==> config.mk <==
export PLATFORM = asap7
export DESIGN_NAME = frame_buffer_manager_flat
export DESIGN_NICKNAME = d
export VERILOG_FILES = /design/src/rtl/frame_buffer_manager_if.sv /design/src/rtl/frame_buffer_manager.sv /design/src/flat_wrapper.sv
export SDC_FILE = /design/constraint.sdc
export NUM_CORES = 1
export LEC_CHECK = 0
export BUFFER_PORTS_ARGS = -buffer_cell BUFx3_ASAP7_75t_R
export CELL_PAD_IN_SITES_DETAIL_PLACEMENT = 0
export CELL_PAD_IN_SITES_GLOBAL_PLACEMENT = 1
export CORE_MARGIN = 1
export CORE_UTILIZATION = 37
export CORNER = BC
export DETAILED_ROUTE_END_ITERATION = 16
export GPL_ROUTABILITY_DRIVEN = 0
export PLACE_DENSITY = 0.79
export SLEW_MARGIN = 25
export SYNTH_ARGS = -nofsm -noshare
export SYNTH_HDL_FRONTEND = slang
export SYNTH_SLANG_ARGS = --single-unit
==> constraint.sdc <==
# times in ps, capacitances in fF
create_clock -name clk_100Mhz -period 230 [get_ports clk_100Mhz]
set_clock_uncertainty 15 [all_clocks]
set_input_delay 34.5 -clock clk_100Mhz [delete_from_list [all_inputs] [get_ports clk_100Mhz]]
set_output_delay 34.5 -clock clk_100Mhz [all_outputs]
set_load 2 [all_outputs]
==> src/rtl/frame_buffer_manager_if.sv <==
// frame_buffer_manager_if: event inputs and address/status outputs of the triple-buffer controller
interface frame_buffer_manager_if #(parameter int CNT_W = 16);
  logic             writer_done;
  logic             vsync_sync2;
  logic             clr_cnt;
  logic [31:0]      w_frame_base_addr;
  logic [31:0]      r_frame_base_addr;
  logic             buf_swap;
  logic [1:0]       wr_idx;
  logic [1:0]       rd_idx;
  logic             ready_valid;
  logic [CNT_W-1:0] drop_cnt;
  logic [CNT_W-1:0] repeat_cnt;
  modport master (
    output writer_done, vsync_sync2, clr_cnt,
    input  w_frame_base_addr, r_frame_base_addr, buf_swap, wr_idx, rd_idx, ready_valid, drop_cnt, repeat_cnt
  );
  modport slave (
    input  writer_done, vsync_sync2, clr_cnt,
    output w_frame_base_addr, r_frame_base_addr, buf_swap, wr_idx, rd_idx, ready_valid, drop_cnt, repeat_cnt
  );
endinterface

==> src/rtl/frame_buffer_manager.sv <==
// frame_buffer_manager: triple-buffer index rotation between DDR frame writer and display reader
module frame_buffer_manager #(
  parameter logic [31:0] BASE_ADDR  = 32'h0100_0000,
  parameter logic [31:0] BUF_STRIDE = 32'h0010_0000,
  parameter int          CNT_W      = 16
) (
  input  logic                   clk_100Mhz,
  input  logic                   rst,
  frame_buffer_manager_if.slave  bus
);
  logic             done_d_q, vs_d_q, done_e, vs_e, both_e;
  logic [1:0]       wr_idx_q, wr_idx_d, rd_idx_q, rd_idx_d, sp_idx_q, sp_idx_d;
  logic             ready_valid_q, ready_valid_d, buf_swap_q, buf_swap_d;
  logic [CNT_W-1:0] drop_cnt_q, drop_cnt_d, repeat_cnt_q, repeat_cnt_d;
  logic [31:0]      w_addr_q, w_addr_d, r_addr_q, r_addr_d;
  always_comb begin
    done_e        = bus.writer_done & ~done_d_q;
    vs_e          = bus.vsync_sync2 & ~vs_d_q;
    both_e        = done_e & vs_e;
    // simultaneous done+vsync hands the fresh frame straight to the reader
    wr_idx_d      = both_e ? rd_idx_q : done_e ? sp_idx_q : wr_idx_q;
    rd_idx_d      = both_e ? wr_idx_q : (vs_e & ready_valid_q) ? sp_idx_q : rd_idx_q;
    sp_idx_d      = both_e ? sp_idx_q : done_e ? wr_idx_q : (vs_e & ready_valid_q) ? rd_idx_q : sp_idx_q;
    ready_valid_d = vs_e ? 1'b0 : done_e ? 1'b1 : ready_valid_q;
    buf_swap_d    = vs_e & (done_e | ready_valid_q);
    drop_cnt_d    = bus.clr_cnt ? '0 :
                    (done_e & ready_valid_q & ~&drop_cnt_q) ? drop_cnt_q + 1'b1 : drop_cnt_q;
    repeat_cnt_d  = bus.clr_cnt ? '0 :
                    (vs_e & ~done_e & ~ready_valid_q & ~&repeat_cnt_q) ? repeat_cnt_q + 1'b1 : repeat_cnt_q;
    w_addr_d      = BASE_ADDR + 32'(wr_idx_d) * BUF_STRIDE;
    r_addr_d      = BASE_ADDR + 32'(rd_idx_d) * BUF_STRIDE;
  end
  always_ff @(posedge clk_100Mhz) begin
    if (rst) begin
      done_d_q      <= 1'b1;
      vs_d_q        <= 1'b1;
      wr_idx_q      <= 2'd0;
      rd_idx_q      <= 2'd1;
      sp_idx_q      <= 2'd2;
      ready_valid_q <= 1'b0;
      buf_swap_q    <= 1'b0;
      drop_cnt_q    <= '0;
      repeat_cnt_q  <= '0;
      w_addr_q      <= BASE_ADDR;
      r_addr_q      <= BASE_ADDR + BUF_STRIDE;
    end else begin
      done_d_q      <= bus.writer_done;
      vs_d_q        <= bus.vsync_sync2;
      wr_idx_q      <= wr_idx_d;
      rd_idx_q      <= rd_idx_d;
      sp_idx_q      <= sp_idx_d;
      ready_valid_q <= ready_valid_d;
      buf_swap_q    <= buf_swap_d;
      drop_cnt_q    <= drop_cnt_d;
      repeat_cnt_q  <= repeat_cnt_d;
      w_addr_q      <= w_addr_d;
      r_addr_q      <= r_addr_d;
    end
  end
  assign bus.w_frame_base_addr = w_addr_q;
  assign bus.r_frame_base_addr = r_addr_q;
  assign bus.buf_swap          = buf_swap_q;
  assign bus.wr_idx            = wr_idx_q;
  assign bus.rd_idx            = rd_idx_q;
  assign bus.ready_valid       = ready_valid_q;
  assign bus.drop_cnt          = drop_cnt_q;
  assign bus.repeat_cnt        = repeat_cnt_q;
endmodule

==> src/flat_wrapper.sv <==
// flat-port wrapper written by rule: the top's interface ports become plain ports
module frame_buffer_manager_flat 
#(
  parameter logic [31:0] BASE_ADDR  = 32'h0100_0000,
  parameter logic [31:0] BUF_STRIDE = 32'h0010_0000,
  parameter int          CNT_W      = 16
)
  (clk_100Mhz, rst, bus_writer_done, bus_vsync_sync2, bus_clr_cnt, bus_w_frame_base_addr, bus_r_frame_base_addr, bus_buf_swap, bus_wr_idx, bus_rd_idx, bus_ready_valid, bus_drop_cnt, bus_repeat_cnt);
  frame_buffer_manager_if #(.CNT_W(CNT_W)) bus_i ();
  input  logic clk_100Mhz;
  input  logic rst;
  input wire logic [$bits(bus_i.writer_done)-1:0] bus_writer_done;
  input wire logic [$bits(bus_i.vsync_sync2)-1:0] bus_vsync_sync2;
  input wire logic [$bits(bus_i.clr_cnt)-1:0] bus_clr_cnt;
  output wire logic [$bits(bus_i.w_frame_base_addr)-1:0] bus_w_frame_base_addr;
  output wire logic [$bits(bus_i.r_frame_base_addr)-1:0] bus_r_frame_base_addr;
  output wire logic [$bits(bus_i.buf_swap)-1:0] bus_buf_swap;
  output wire logic [$bits(bus_i.wr_idx)-1:0] bus_wr_idx;
  output wire logic [$bits(bus_i.rd_idx)-1:0] bus_rd_idx;
  output wire logic [$bits(bus_i.ready_valid)-1:0] bus_ready_valid;
  output wire logic [$bits(bus_i.drop_cnt)-1:0] bus_drop_cnt;
  output wire logic [$bits(bus_i.repeat_cnt)-1:0] bus_repeat_cnt;
  assign bus_i.writer_done = bus_writer_done;
  assign bus_i.vsync_sync2 = bus_vsync_sync2;
  assign bus_i.clr_cnt = bus_clr_cnt;
  assign bus_w_frame_base_addr = bus_i.w_frame_base_addr;
  assign bus_r_frame_base_addr = bus_i.r_frame_base_addr;
  assign bus_buf_swap = bus_i.buf_swap;
  assign bus_wr_idx = bus_i.wr_idx;
  assign bus_rd_idx = bus_i.rd_idx;
  assign bus_ready_valid = bus_i.ready_valid;
  assign bus_drop_cnt = bus_i.drop_cnt;
  assign bus_repeat_cnt = bus_i.repeat_cnt;
  frame_buffer_manager #(.BASE_ADDR(BASE_ADDR), .BUF_STRIDE(BUF_STRIDE), .CNT_W(CNT_W)) u_core (.clk_100Mhz(clk_100Mhz), .rst(rst), .bus(bus_i));
endmodule
==> summary.txt, run 1 <==
Critical path
  – Worst-path cell chain: OR3x2 > OR5x1 > OR4x2 > OAI21x1 > AND3x2
  – CP endpoint kind: flop
  – Critical R2R Capture: u_core.bus.drop_cnt[11]$_SDFFE_PP0P_
  – CP Max Fanout: 6
  – Type of element launching the critical path: flop
  – FF-to-FF Start: u_core.bus.drop_cnt[4]$_SDFFE_PP0P_
  – Crit path arrival time: approximately 230 ps
  – Data required, critical path: roughly 250 ps
  – Worst r2r path cells: 5
  – Critical setup path kind: flop to flop
  – Slowest CP cell: OR5x1
  – Setup slack, reg-to-reg: roughly 13 ps
  – CP peak stage delay: around 47 ps

STA
  – Final setup TNS: 0 ps
  – Max-slew headroom: about three quarters
  – Hold WS: 2.179 ps
  – Setup-failing EPs final: 0
  – Slew at the pin with the worst max-slew slack: around 75 ps
  – Final Hold Viols: 0
  – Tcrit/Tclk final: 94.24%
  – RSZ-0062 raised after global routing: false
  – Pins Over Slew Limit: 0
  – Final min period: about 220 ps
  – Fmax: approximately 4600 MHz

Global route
  – Most Crowded Layer GR: M2
  – Gr ovfl total: 0
  – M2 GRT Util: approximately an eighth
  – Pin count of the biggest net entering global routing: 16
  – GR M4 Demand/Resource: under 10%
  – Global-route wire length before repair: 1012 µm
  – Vias in the first global route: 2434
  – GRT Total Usage: under 10%
  – M3 usage: around 10%

Hold path
  – Hold Crit Class: input port to flop
  – Worst min-delay path startpoint: rst
  – Hold depth: 3
  – Endpoint, Worst Hold: u_core.bus.wr_idx[1]$_SDFFE_PP0P_

Placement
  – DP Area: ~40 µm²
  – Placed Cells: roughly 430
  – Port Buf Inserts: 46
  – Hpwl dp: roughly 540 µm

Detailed routing
  – ANT nets after route: 0
  – DRT iter0 DRCs: 39
  – DRT Pass-1 Iters: 2
  – Wire per inst: 1.490 µm
  – DR vias/cell: 5.568
  – Final wirelength: ~650 µm
  – Via Count: between 2000 and 2500
  – DRC Markers: 0

Finish
  – Finished Core Util: between 40% and 50%
  – Share of layout cells above drive strength 1: between 30 and 40%
  – ANT cells: 0
  – Final instance area: slightly above 40 µm²
  – Final Non-Filler Cells: about 440
  – Synthesis-to-layout area growth: 16.49%
  – Layout Nets: 370

Floorplan
  – Die area: ~140 µm²
  – Die H: roughly 12 µm
  – Die Wd: about 12 µm
  – Core Rows: 35
  – Starting Density: between 30% and 40%
  – I/O pin cnt: approximately 110
  – Core Area: 91.34 µm²

Yosys
  – Post-synth top area share: between 30% and 40%
  – Synth Register Bits: 42
  – Leading area contributor after synthesis: DFFHQNx1
  – Synth Instances: 303
  – Synthesized area per cell: approximately 0.12 µm²
  – Post-synthesis sequential area ratio: about a third
  – Area contributors post-synth: DFFHQNx1, BUFx2, INVx1
  – Synthesized area: about 35 µm²
  – Primary FF master, synth: DFFHQNx1
  – Distinct cells, synth: 31
  – Asr flop ratio synth: 0%
  – Yosys warning count: 1

Power and ir drop
  – Switching Power: about 0.12 mW
  – Pwr dens: about 11000 nW/µm²
  – Comb power frac: about 11%
  – Int Pwr: approximately 0.33 mW
  – P_leak: 26.23 nW
  – Sequential Power Share: ~60%
  – Clock share of power: 27.7%
  – VDD IR max: roughly 0.0027 V
  – Sw Share: a little over a quarter

Clock tree
  – Worst-case clock buffer depth: 2
  – Post-CTS Setup Repair Bufs: 0
  – Worst-path clk slew: around 27 ps
  – H-tree Lvls: 2
  – Post-CTS Hold Buffers: 3
  – CTS Buf Count: 5
  – Post-CTS sizing: 0
  – Clock root cell: BUFx2
  – CTS tree: built
  – Clock Latency Late Sink: 39 ps
  – Clock sinks: 42

Run status
  – Outcome: complete, no violations

Job
  – Max Cap Viol: 0
## worst max path at each step
stage,end,start,slack (ps),cells past startpoint
after floorplan,u_core.bus.drop_cnt[11]$_SDFFE_PP0P_,u_core.bus.drop_cnt[1]$_SDFFE_PP0P_,7,6
final,u_core.bus.drop_cnt[11]$_SDFFE_PP0P_,u_core.bus.drop_cnt[4]$_SDFFE_PP0P_,13,5
after CTS,u_core.bus.drop_cnt[11]$_SDFFE_PP0P_,u_core.bus.drop_cnt[5]$_SDFFE_PP0P_,13,5
after detailed placement,u_core.bus.drop_cnt[11]$_SDFFE_PP0P_,u_core.bus.drop_cnt[5]$_SDFFE_PP0P_,12,5
after global placement,u_core.bus.drop_cnt[11]$_SDFFE_PP0P_,u_core.bus.drop_cnt[4]$_SDFFE_PP0P_,15,5
after global routing,u_core.bus.drop_cnt[11]$_SDFFE_PP0P_,u_core.bus.drop_cnt[5]$_SDFFE_PP0P_,8,5
## cell families (layout without fill, tap and decap cells)
logic type / count (synthesis) / in the layout / synth area share, %
XOR/XNOR: 11 / 11 / 5.079
flip-flops: 42 / 42 / 34.97
buffers and inverters: 108 / 112 / 19.44
AND/OR/NAND/NOR: 103 / 103 / 28.18
AO/OA/AOI/OAI: 37 / 37 / 12.07
other: 2 / 60 / 0.2498
## flip-flops by register name, indices dropped and copies added, names as in the netlist
| register | cells |
|---|---|
| u_core.bus.drop_cnt | 16 |
| u_core.bus.repeat_cnt | 16 |
| u_core.bus.r_frame_base_addr | 2 |
| u_core.bus.wr_idx | 2 |
| u_core.sp_idx_q | 2 |
| u_core.bus.buf_swap | 1 |
| u_core.bus.ready_valid | 1 |
| u_core.done_d_q | 1 |
| u_core.vs_d_q | 1 |
## metal layers
| metal | wire, µm | part of all wire [%] | vias up |
|---|---|---|---|
| M3 | 277 | 43 | 159 |
| M4 | 72 | 11 | 65 |
| M6 | 0 | 0 | 0 |
| M7 | 0 | 0 | - |
| M1 | - | - | 993 |
| M2 | 243 | 38 | 1205 |
| M5 | 54 | 8.3 | 0 |
## cells in the final DEF (no fill, tap or decap), drive strengths merged
cell type,n
OAI21,8
NOR3,4
NAND2,13
INV,39
TIELO,58
XNOR2,11
AO21,10
AND4,1
OR3,15
AOI21,4
OA21,2
AO221,1
OR2,9
AND3,17
OR4,16
AND2,14
AOI211,3
NOR2,10
BUF,73
OR5,4
OA211,8
OAI22,1
DFFHQN,42
TIEHI,2
## Yosys cell counts (2+ instances only)
cell,instances
OR5x1,4
OAI21x1,8
OA211x2,8
AOI21x1,4
DFFHQNx1,42
OR4x2,4
NOR3x1,4
OA21x2,2
AND3x1,16
OR3x4,2
AOI211x1,3
BUFx2,68
AND2x2,14
OR2x2,8
XNOR2x2,10
INVx1,39
AO21x1,10
NOR2x1,10
OR3x1,12
OR4x1,12
NAND2x1,13
## metrics by stage
step,power (mW),setup WS [ps]
2_1_floorplan,0.3510,7.222
3_3_place_gp,0.3383,14.67
3_5_place_dp,0.3384,12.02
4_1_cts,0.4563,13.13
5_1_grt,0.4678,7.891
6_report,0.4550,13.25
## area by class of cell
| type | count | area [µm²] |
|---|---|---|
| Fill cell | 536 | 50.55 |
| Sequential cell | 42 | 12.25 |
| Inverter | 39 | 1.706 |
| Tap cell | 70 | 2.041 |
| Timing Repair Buffer | 66 | 5.788 |
| Clock buffer | 7 | 0.5103 |
| Tie cell | 60 | 2.624 |
| Multi-Input combinational cell | 151 | 15.88 |
## power groups by stage
stage                     Combinational [mW]  Sequential [mW]  Clock (mW)
after floorplan                       0.0598            0.291           0
after global placement                0.0471            0.291           0
after detailed placement              0.0472            0.291           0
after CTS                             0.0484            0.280       0.128
after global routing                  0.0522            0.281       0.135
final                                 0.0491            0.280       0.126
## critical path, delay by kind of cell (launching register included)
family / cells / cell delay [ps]
and+or+nand+nor: 4 / 140
AOI/OAI and AO/OA: 1 / 11
DFF: 1 / 42
(Power assumes the default switching activity.)
==> run 2: changes to the inputs <==
- PLACE_DENSITY: 0.79 -> default
- PLACE_DENSITY_LB_ADDON: default -> 0.1
==> run 2 against run 1 <==
Compared with the run above:
- sequential share of layout area is 0.19 points lower
- routed wire length is 1.7% higher
- die area stayed put
- critical path depth stayed put
- sequential cell count stayed put
- worst hold slack better by 0.13 ps
- maximum frequency is 1.3% higher
- critical endpoint is now u_core.bus.repeat_cnt[13]$_SDFFE_PP0P_
==> summary.txt, run 2 (synthesized netlist as in run 1, its figures left out) <==
Critical path
  – Crit path arrival time: 231 ps (was 233 ps)
  – Critical setup path kind: flop to flop (unchanged)
  – Type of element launching the critical path: flop (unchanged)
  – Slowest CP cell: OR5x1 (unchanged)
  – CP endpoint kind: flop (unchanged)
  – CP Max Fanout: 6 (unchanged)
  – Worst-path cell chain: OR4x1 > OR5x1 > OR3x1 > XNOR2x2 > AND2x2 (was OR3x2 > OR5x1 > OR4x2 > OAI21x1 > AND3x2)
  – Setup slack, reg-to-reg: 16 ps (was 13 ps)
  – Data required, critical path: 247 ps (was 246 ps)
  – Worst r2r path cells: 5 (unchanged)
  – CP peak stage delay: 47 ps (about the same)

Detailed routing
  – DR vias/cell: 5.607 (was 5.568)
  – ANT nets after route: 0 (unchanged)
  – WL M3: 275 µm (was 277 µm)
  – M2 WL: 264 µm (was 243 µm)
  – DRT Pass-1 Iters: 2 (unchanged)
  – Via Count: 2456 (was 2422)
  – Wire per inst: 1.505 µm (was 1.490 µm)
  – DRC Markers: 0 (unchanged)
  – Detail Route M4 WL: 67 µm (was 72 µm)
  – DRT iter0 DRCs: 68 (was 39)
  – Final wirelength: 659 µm (was 648 µm)

Floorplan
  – I/O pin cnt: 107 (unchanged)
  – Core Area: 91.34 µm² (unchanged)
  – Die Wd: 11.73 µm (unchanged)
  – Core Rows: 35 (unchanged)
  – Starting Density: 38.34% (unchanged)
  – Die area: 137.5 µm² (unchanged)
  – Die H: 11.73 µm (unchanged)

Power and ir drop
  – VDD IR max: 0.002996 V (was 0.002669 V)
  – P_leak: 26.70 nW (was 26.23 nW)
  – Pwr dens: 11090 nW/µm² (was 11150 nW/µm²)

Run status
  – Outcome: complete, no violations (unchanged)

Finish
  – Commonest non-fill, non-tap cells in the layout: BUFx3, TIELOx1, DFFHQNx1 (unchanged)
  – ANT cells: 0 (unchanged)
  – Share of layout cells above drive strength 1: 34.51% (was 33.97%)
  – FF/Latch Area: 12.25 µm² (unchanged)
  – Layout Nets: 373 (was 370)
  – Commonest non-fill, non-tap cell in the layout: BUFx3 (unchanged)
  – Fill cell total of the finished layout: 539 (was 536)
  – Synthesis-to-layout area growth: 17.24% (was 16.49%)
  – Multi-input logic area: 15.88 µm² (unchanged)
  – Finished Core Util: 44.95% (was 44.66%)

Clock tree
  – H-tree Lvls: 2 (unchanged)
  – Clock Latency Late Sink: 40 ps (was 39 ps)
  – CTS tree: built (unchanged)
  – Post-CTS sizing: 0 (unchanged)
  – Clock sinks: 42 (unchanged)
  – Worst-path clk slew: 27 ps (about the same)
  – Clock root cell: BUFx2 (unchanged)
  – CTS Buf Count: 5 (unchanged)
  – Worst-case clock buffer depth: 2 (unchanged)

STA
  – Fmax: 4674 MHz (was 4614 MHz)
  – Max-slew headroom: 82.52% (was 76.66%)
  – Final setup TNS: 0 ps (unchanged)
  – Pins Over Slew Limit: 0 (unchanged)
  – RSZ-0062 raised after global routing: false (unchanged)
  – Final Hold Viols: 0 (unchanged)
  – Tcrit/Tclk final: 93.02% (was 94.24%)
  – Setup-failing EPs final: 0 (unchanged)
  – Slew at the pin with the worst max-slew slack: 55.95 ps (was 74.67 ps)
  – Final min period: 213.9 ps (was 216.8 ps)

Job
  – Max Cap Viol: 0 (unchanged)

Placement
  – Port Buf Inserts: 46 (unchanged)
  – Hpwl dp: 542.9 µm (was 539.6 µm)

Global route
  – Vias in the first global route: 2428 (was 2434)
  – GRT Total Usage: 5.876% (was 5.593%)
  – Pin count of the biggest net entering global routing: 29 (was 16)
  – Global-route wire length before repair: 1060 µm (was 1012 µm)
  – Gr ovfl total: 0 (unchanged)

Hold path
  – Hold depth: 3 (unchanged)
  – Hold Crit Class: input port to flop (unchanged)
==> run 2: changes by cell type in the layout (fill, tap and decap cells not counted), sizes merged <==
| cell | before | now |
|---|---|---|
| BUF | 73 | 76 |
==> run 2: worst paths after layout <==
| path | startpoint | endpoint |
|---|---|---|
| max | u_core.bus.repeat_cnt[2]$_SDFFE_PP0P_ | u_core.bus.repeat_cnt[13]$_SDFFE_PP0P_ |
| min | rst | u_core.bus.wr_idx[0]$_SDFFE_PP0P_ |
| max reg2reg | u_core.bus.repeat_cnt[2]$_SDFFE_PP0P_ | u_core.bus.repeat_cnt[13]$_SDFFE_PP0P_ |
| min reg2reg | u_core.bus.repeat_cnt[15]$_SDFFE_PP0P_ | u_core.bus.repeat_cnt[15]$_SDFFE_PP0P_ |
==> run 2: repair_timing <==
item | 4_1_cts | 5_1_grt
endpoints found under the hold margin | 5 | 0
hold buffers | 3 | 0
setup buffers | 0 | 0
==> run 2: where the power goes <==
group | switching (mW) | internal [mW]
Sequential | 0.00321 | 0.277
Clock | 0.0858 | 0.0406
Combinational | 0.0341 | 0.0149
==> run 2: routing by layer <==
| metal | part of all wire [%] | vias up | global-route usage (%) |
|---|---|---|---|
| M7 | 0 | - | 0 |
| M6 | 0 | 0 | 0 |
| M5 | 7.7 | 0 | 2.891 |
| M4 | 10 | 66 | 2.998 |
| M3 | 42 | 139 | 10.37 |
| M2 | 40 | 1253 | 12.82 |
| M1 | - | 998 | - |
==> run 2: cell type report <==
cell class                 instances  share of cell area, %
multi-input combinational        151                  38.67
sequential                        42                  29.83
inverter                          39                  4.155
clock buffer                       7                  1.243
tap                               70                  4.972
tie                               60                  6.392
timing repair buffer              69                  14.74
==> run 2: per-stage QoR <==
stage / area, µm² / setup slack [ps] / hold slack [ps] / total power, mW / std cells
floorplan: 37.56 / 7.222 / 22.65 / 0.3510 / 361
global placement: 40.33 / 16.91 / 25.82 / 0.3384 / 428
detailed placement: 40.33 / 15.78 / 25.07 / 0.3384 / 428
CTS: 41.06 / 17.02 / 1.317 / 0.4580 / 438
global route: 41.06 / 10.70 / 1.485 / 0.4692 / 438
finish: 41.06 / 16.05 / 2.310 / 0.4555 / 438
==> run 2: worst max-delay path, delay by kind of cell (launching register included) <==
family | cells | cell delay (ps)
AND/OR/NAND/NOR | 4 | 122
flip-flops | 1 | 46
XOR/XNOR | 1 | 22
==> run 3: changes to the inputs <==
- CORE_UTILIZATION: 37 -> 40
- clock period: 230 -> 275 ps (I/O delays scaled with it)
==> run 3 against run 2 <==
Compared with the run above:
- clock power fell by 12%
- sequential power fell by 16%
- largest power group unchanged
- final area fell by 3.7%
- non-clock buffer count fell by 17
==> summary.txt, run 3 (synthesized netlist as in run 1, its figures left out) <==
Power and ir drop
  – Comb power frac: 10.3% (was 10.8%)
  – Sequential Power Share: 61.0% (was 61.5%)
  – VDD IR max: 0.001969 V (was 0.002996 V)
  – Clock share of power: 28.7% (was 27.8%)
  – Int Pwr: 0.2792 mW (was 0.3324 mW)
  – Sw Share: 27.45% (was 27.03%)
  – Switching Power: 0.1057 mW (was 0.1231 mW)
  – Pwr dens: 9738 nW/µm² (was 11090 nW/µm²)
  – P_leak: 24.02 nW (was 26.70 nW)

Detailed routing
  – Final wirelength: 630 µm (was 659 µm)
  – DRT iter0 DRCs: 60 (was 68)
  – DRC Markers: 0 (unchanged)
  – ANT nets after route: 0 (unchanged)
  – DR vias/cell: 5.533 (was 5.607)
  – DRT Pass-1 Iters: 3 (was 2)
  – Via Count: 2324 (was 2456)
  – Wire per inst: 1.500 µm (was 1.505 µm)

Floorplan
  – Die Wd: 11.36 µm (was 11.73 µm)
  – I/O pin cnt: 107 (unchanged)
  – Die area: 129.0 µm² (was 137.5 µm²)
  – Core Area: 85.26 µm² (was 91.34 µm²)
  – Die H: 11.36 µm (was 11.73 µm)
  – Starting Density: 41.07% (was 38.34%)
  – Core Rows: 34 (was 35)

Finish
  – Commonest non-fill, non-tap cells in the layout: TIELOx1, BUFx3, DFFHQNx1 (was BUFx3, TIELOx1, DFFHQNx1)
  – Share of layout cells above drive strength 1: 31.53% (was 34.51%)
  – Commonest non-fill, non-tap cell in the layout: TIELOx1 (was BUFx3)
  – Final instance area: 39.53 µm² (was 41.06 µm²)
  – Layout Nets: 356 (was 373)
  – Finished Core Util: 46.36% (was 44.95%)
  – Synthesis-to-layout area growth: 12.86% (was 17.24%)
  – ANT cells: 0 (unchanged)
  – Final Non-Filler Cells: 420 (was 438)

Placement
  – DP Area: 38.72 µm² (was 40.33 µm²)
  – Hpwl dp: 513.8 µm (was 542.9 µm)
  – Placed Cells: 409 (was 428)
  – Port Buf Inserts: 46 (unchanged)

Global route
  – Vias in the first global route: 2300 (was 2428)
  – Gr ovfl total: 0 (unchanged)
  – Global-route wire length before repair: 996 µm (was 1060 µm)
  – GRT Total Usage: 5.954% (was 5.876%)
  – Pin count of the biggest net entering global routing: 17 (was 29)

STA
  – RSZ-0062 raised after global routing: false (unchanged)
  – Final min period: 228.8 ps (was 213.9 ps)
  – Fmax: 4371 MHz (was 4674 MHz)
  – Pins Over Slew Limit: 0 (unchanged)
  – Slew at the pin with the worst max-slew slack: 63.28 ps (was 55.95 ps)
  – Tcrit/Tclk final: 83.19% (was 93.02%)
  – Hold WS: 8.803 ps (was 2.310 ps)
  – Final setup TNS: 0 ps (unchanged)
  – Max-slew headroom: 80.23% (was 82.52%)
  – Setup-failing EPs final: 0 (unchanged)
  – Final Hold Viols: 0 (unchanged)

Clock tree
  – Clock sinks: 42 (unchanged)
  – Post-CTS sizing: 0 (unchanged)
  – CTS tree: built (unchanged)
  – Clock Latency Late Sink: 39 ps (was 40 ps)
  – Post-CTS Setup Repair Bufs: 0 (unchanged)
  – CTS Buf Count: 5 (unchanged)
  – H-tree Lvls: 2 (unchanged)
  – Clock root cell: BUFx2 (unchanged)
  – Worst-path clk slew: 28 ps (was 27 ps)
  – Worst-case clock buffer depth: 2 (unchanged)

Critical path
  – Worst-path cell chain: OR3x2 > OR5x1 > OR4x2 > OAI21x1 > AND3x2 (was OR4x1 > OR5x1 > OR3x1 > XNOR2x2 > AND2x2)
  – CP bufs+invs: 0 (unchanged)
  – CP peak stage delay: 50 ps (was 47 ps)
  – CP Max Fanout: 6 (unchanged)
  – Type of element launching the critical path: flop (unchanged)
  – Crit path arrival time: 246 ps (was 231 ps)
  – Critical setup path kind: flop to flop (unchanged)
  – CP endpoint kind: flop (unchanged)
  – Crit-path leading delay family: simple AND/OR/NAND/NOR gates (unchanged)
  – Data required, critical path: 292 ps (was 247 ps)
  – Slowest CP cell: DFFHQNx1 (was OR5x1)

Hold path
  – Hold Crit Class: input port to flop (unchanged)

Job
  – Max Cap Viol: 0 (unchanged)

Run status
  – Outcome: complete, no violations (unchanged)
-- run 3: cell types whose count changed in the layout (fill, tap and decap cells not counted), sizes merged --
| cell | change |
|---|---|
| BUF | -17 |
| INV | +1 |
-- run 3: cell type report --
class | instances | area [µm²]
Sequential cell | 42 | 12.25
Clock buffer | 7 | 0.5103
Tie cell | 60 | 2.624
Inverter | 39 | 1.706
Multi-Input combinational cell | 151 | 15.88
Clock inverter | 1 | 0.07290
Fill cell | 482 | 45.74
Timing Repair Buffer | 52 | 4.505
Tap cell | 68 | 1.983
-- run 3: path summary, 6_finish.rpt --
path | from | slack, ps | cells past startpoint | to
min | bus_clr_cnt | 9 | 3 | u_core.bus.repeat_cnt[15]$_SDFFE_PP0P_
max | u_core.bus.drop_cnt[3]$_SDFFE_PP0P_ | 46 | 5 | u_core.bus.drop_cnt[11]$_SDFFE_PP0P_
max reg2reg | u_core.bus.drop_cnt[3]$_SDFFE_PP0P_ | 46 | 5 | u_core.bus.drop_cnt[11]$_SDFFE_PP0P_
min reg2reg | u_core.bus.repeat_cnt[15]$_SDFFE_PP0P_ | 27 | 1 | u_core.bus.repeat_cnt[15]$_SDFFE_PP0P_
-- run 3: worst register-to-register path, stage delays in order, from the launching register on --
cell	delay, ps
DFFHQNx1	50
OR3x2	34
OR5x1	48
OR4x2	42
OAI21x1	11
AND3x2	21
-- run 3: repair_timing --
action | 4_1_cts | 5_1_grt
hold endpoints to repair | 3 | 1
hold buffers | 2 | 1
setup endpoints to repair | 0 | 0
-- run 3: per-layer routing --
| metal | vias up | wire length, µm | GRT usage, % |
|---|---|---|---|
| M2 | 1151 | 253 | 13.52 |
| M3 | 144 | 245 | 9.621 |
| M7 | - | 0 | 0 |
| M5 | 0 | 56 | 3.278 |
| M6 | 0 | 0 | 0 |
| M4 | 63 | 75 | 3.290 |
| M1 | 966 | - | - |
-- run 3: through the flow --
stage	setup slack (ps)	total power, mW
after floorplan	52.22	0.2935
after global placement	47.98	0.2821
after detailed placement	46.42	0.2821
after CTS	47.05	0.3865
after global routing	41.00	0.3969
final	46.22	0.3849
-- run 3: power groups by stage --
| stage | combinational (mW) | sequential [mW] | clock [mW] |
|---|---|---|---|
| after detailed placement | 0.0381 | 0.244 | 0 |
| after global routing | 0.0424 | 0.235 | 0.119 |
| after floorplan | 0.0500 | 0.244 | 0 |
| after CTS | 0.0388 | 0.235 | 0.113 |
| final | 0.0396 | 0.235 | 0.111 |
| after global placement | 0.0381 | 0.244 | 0 |
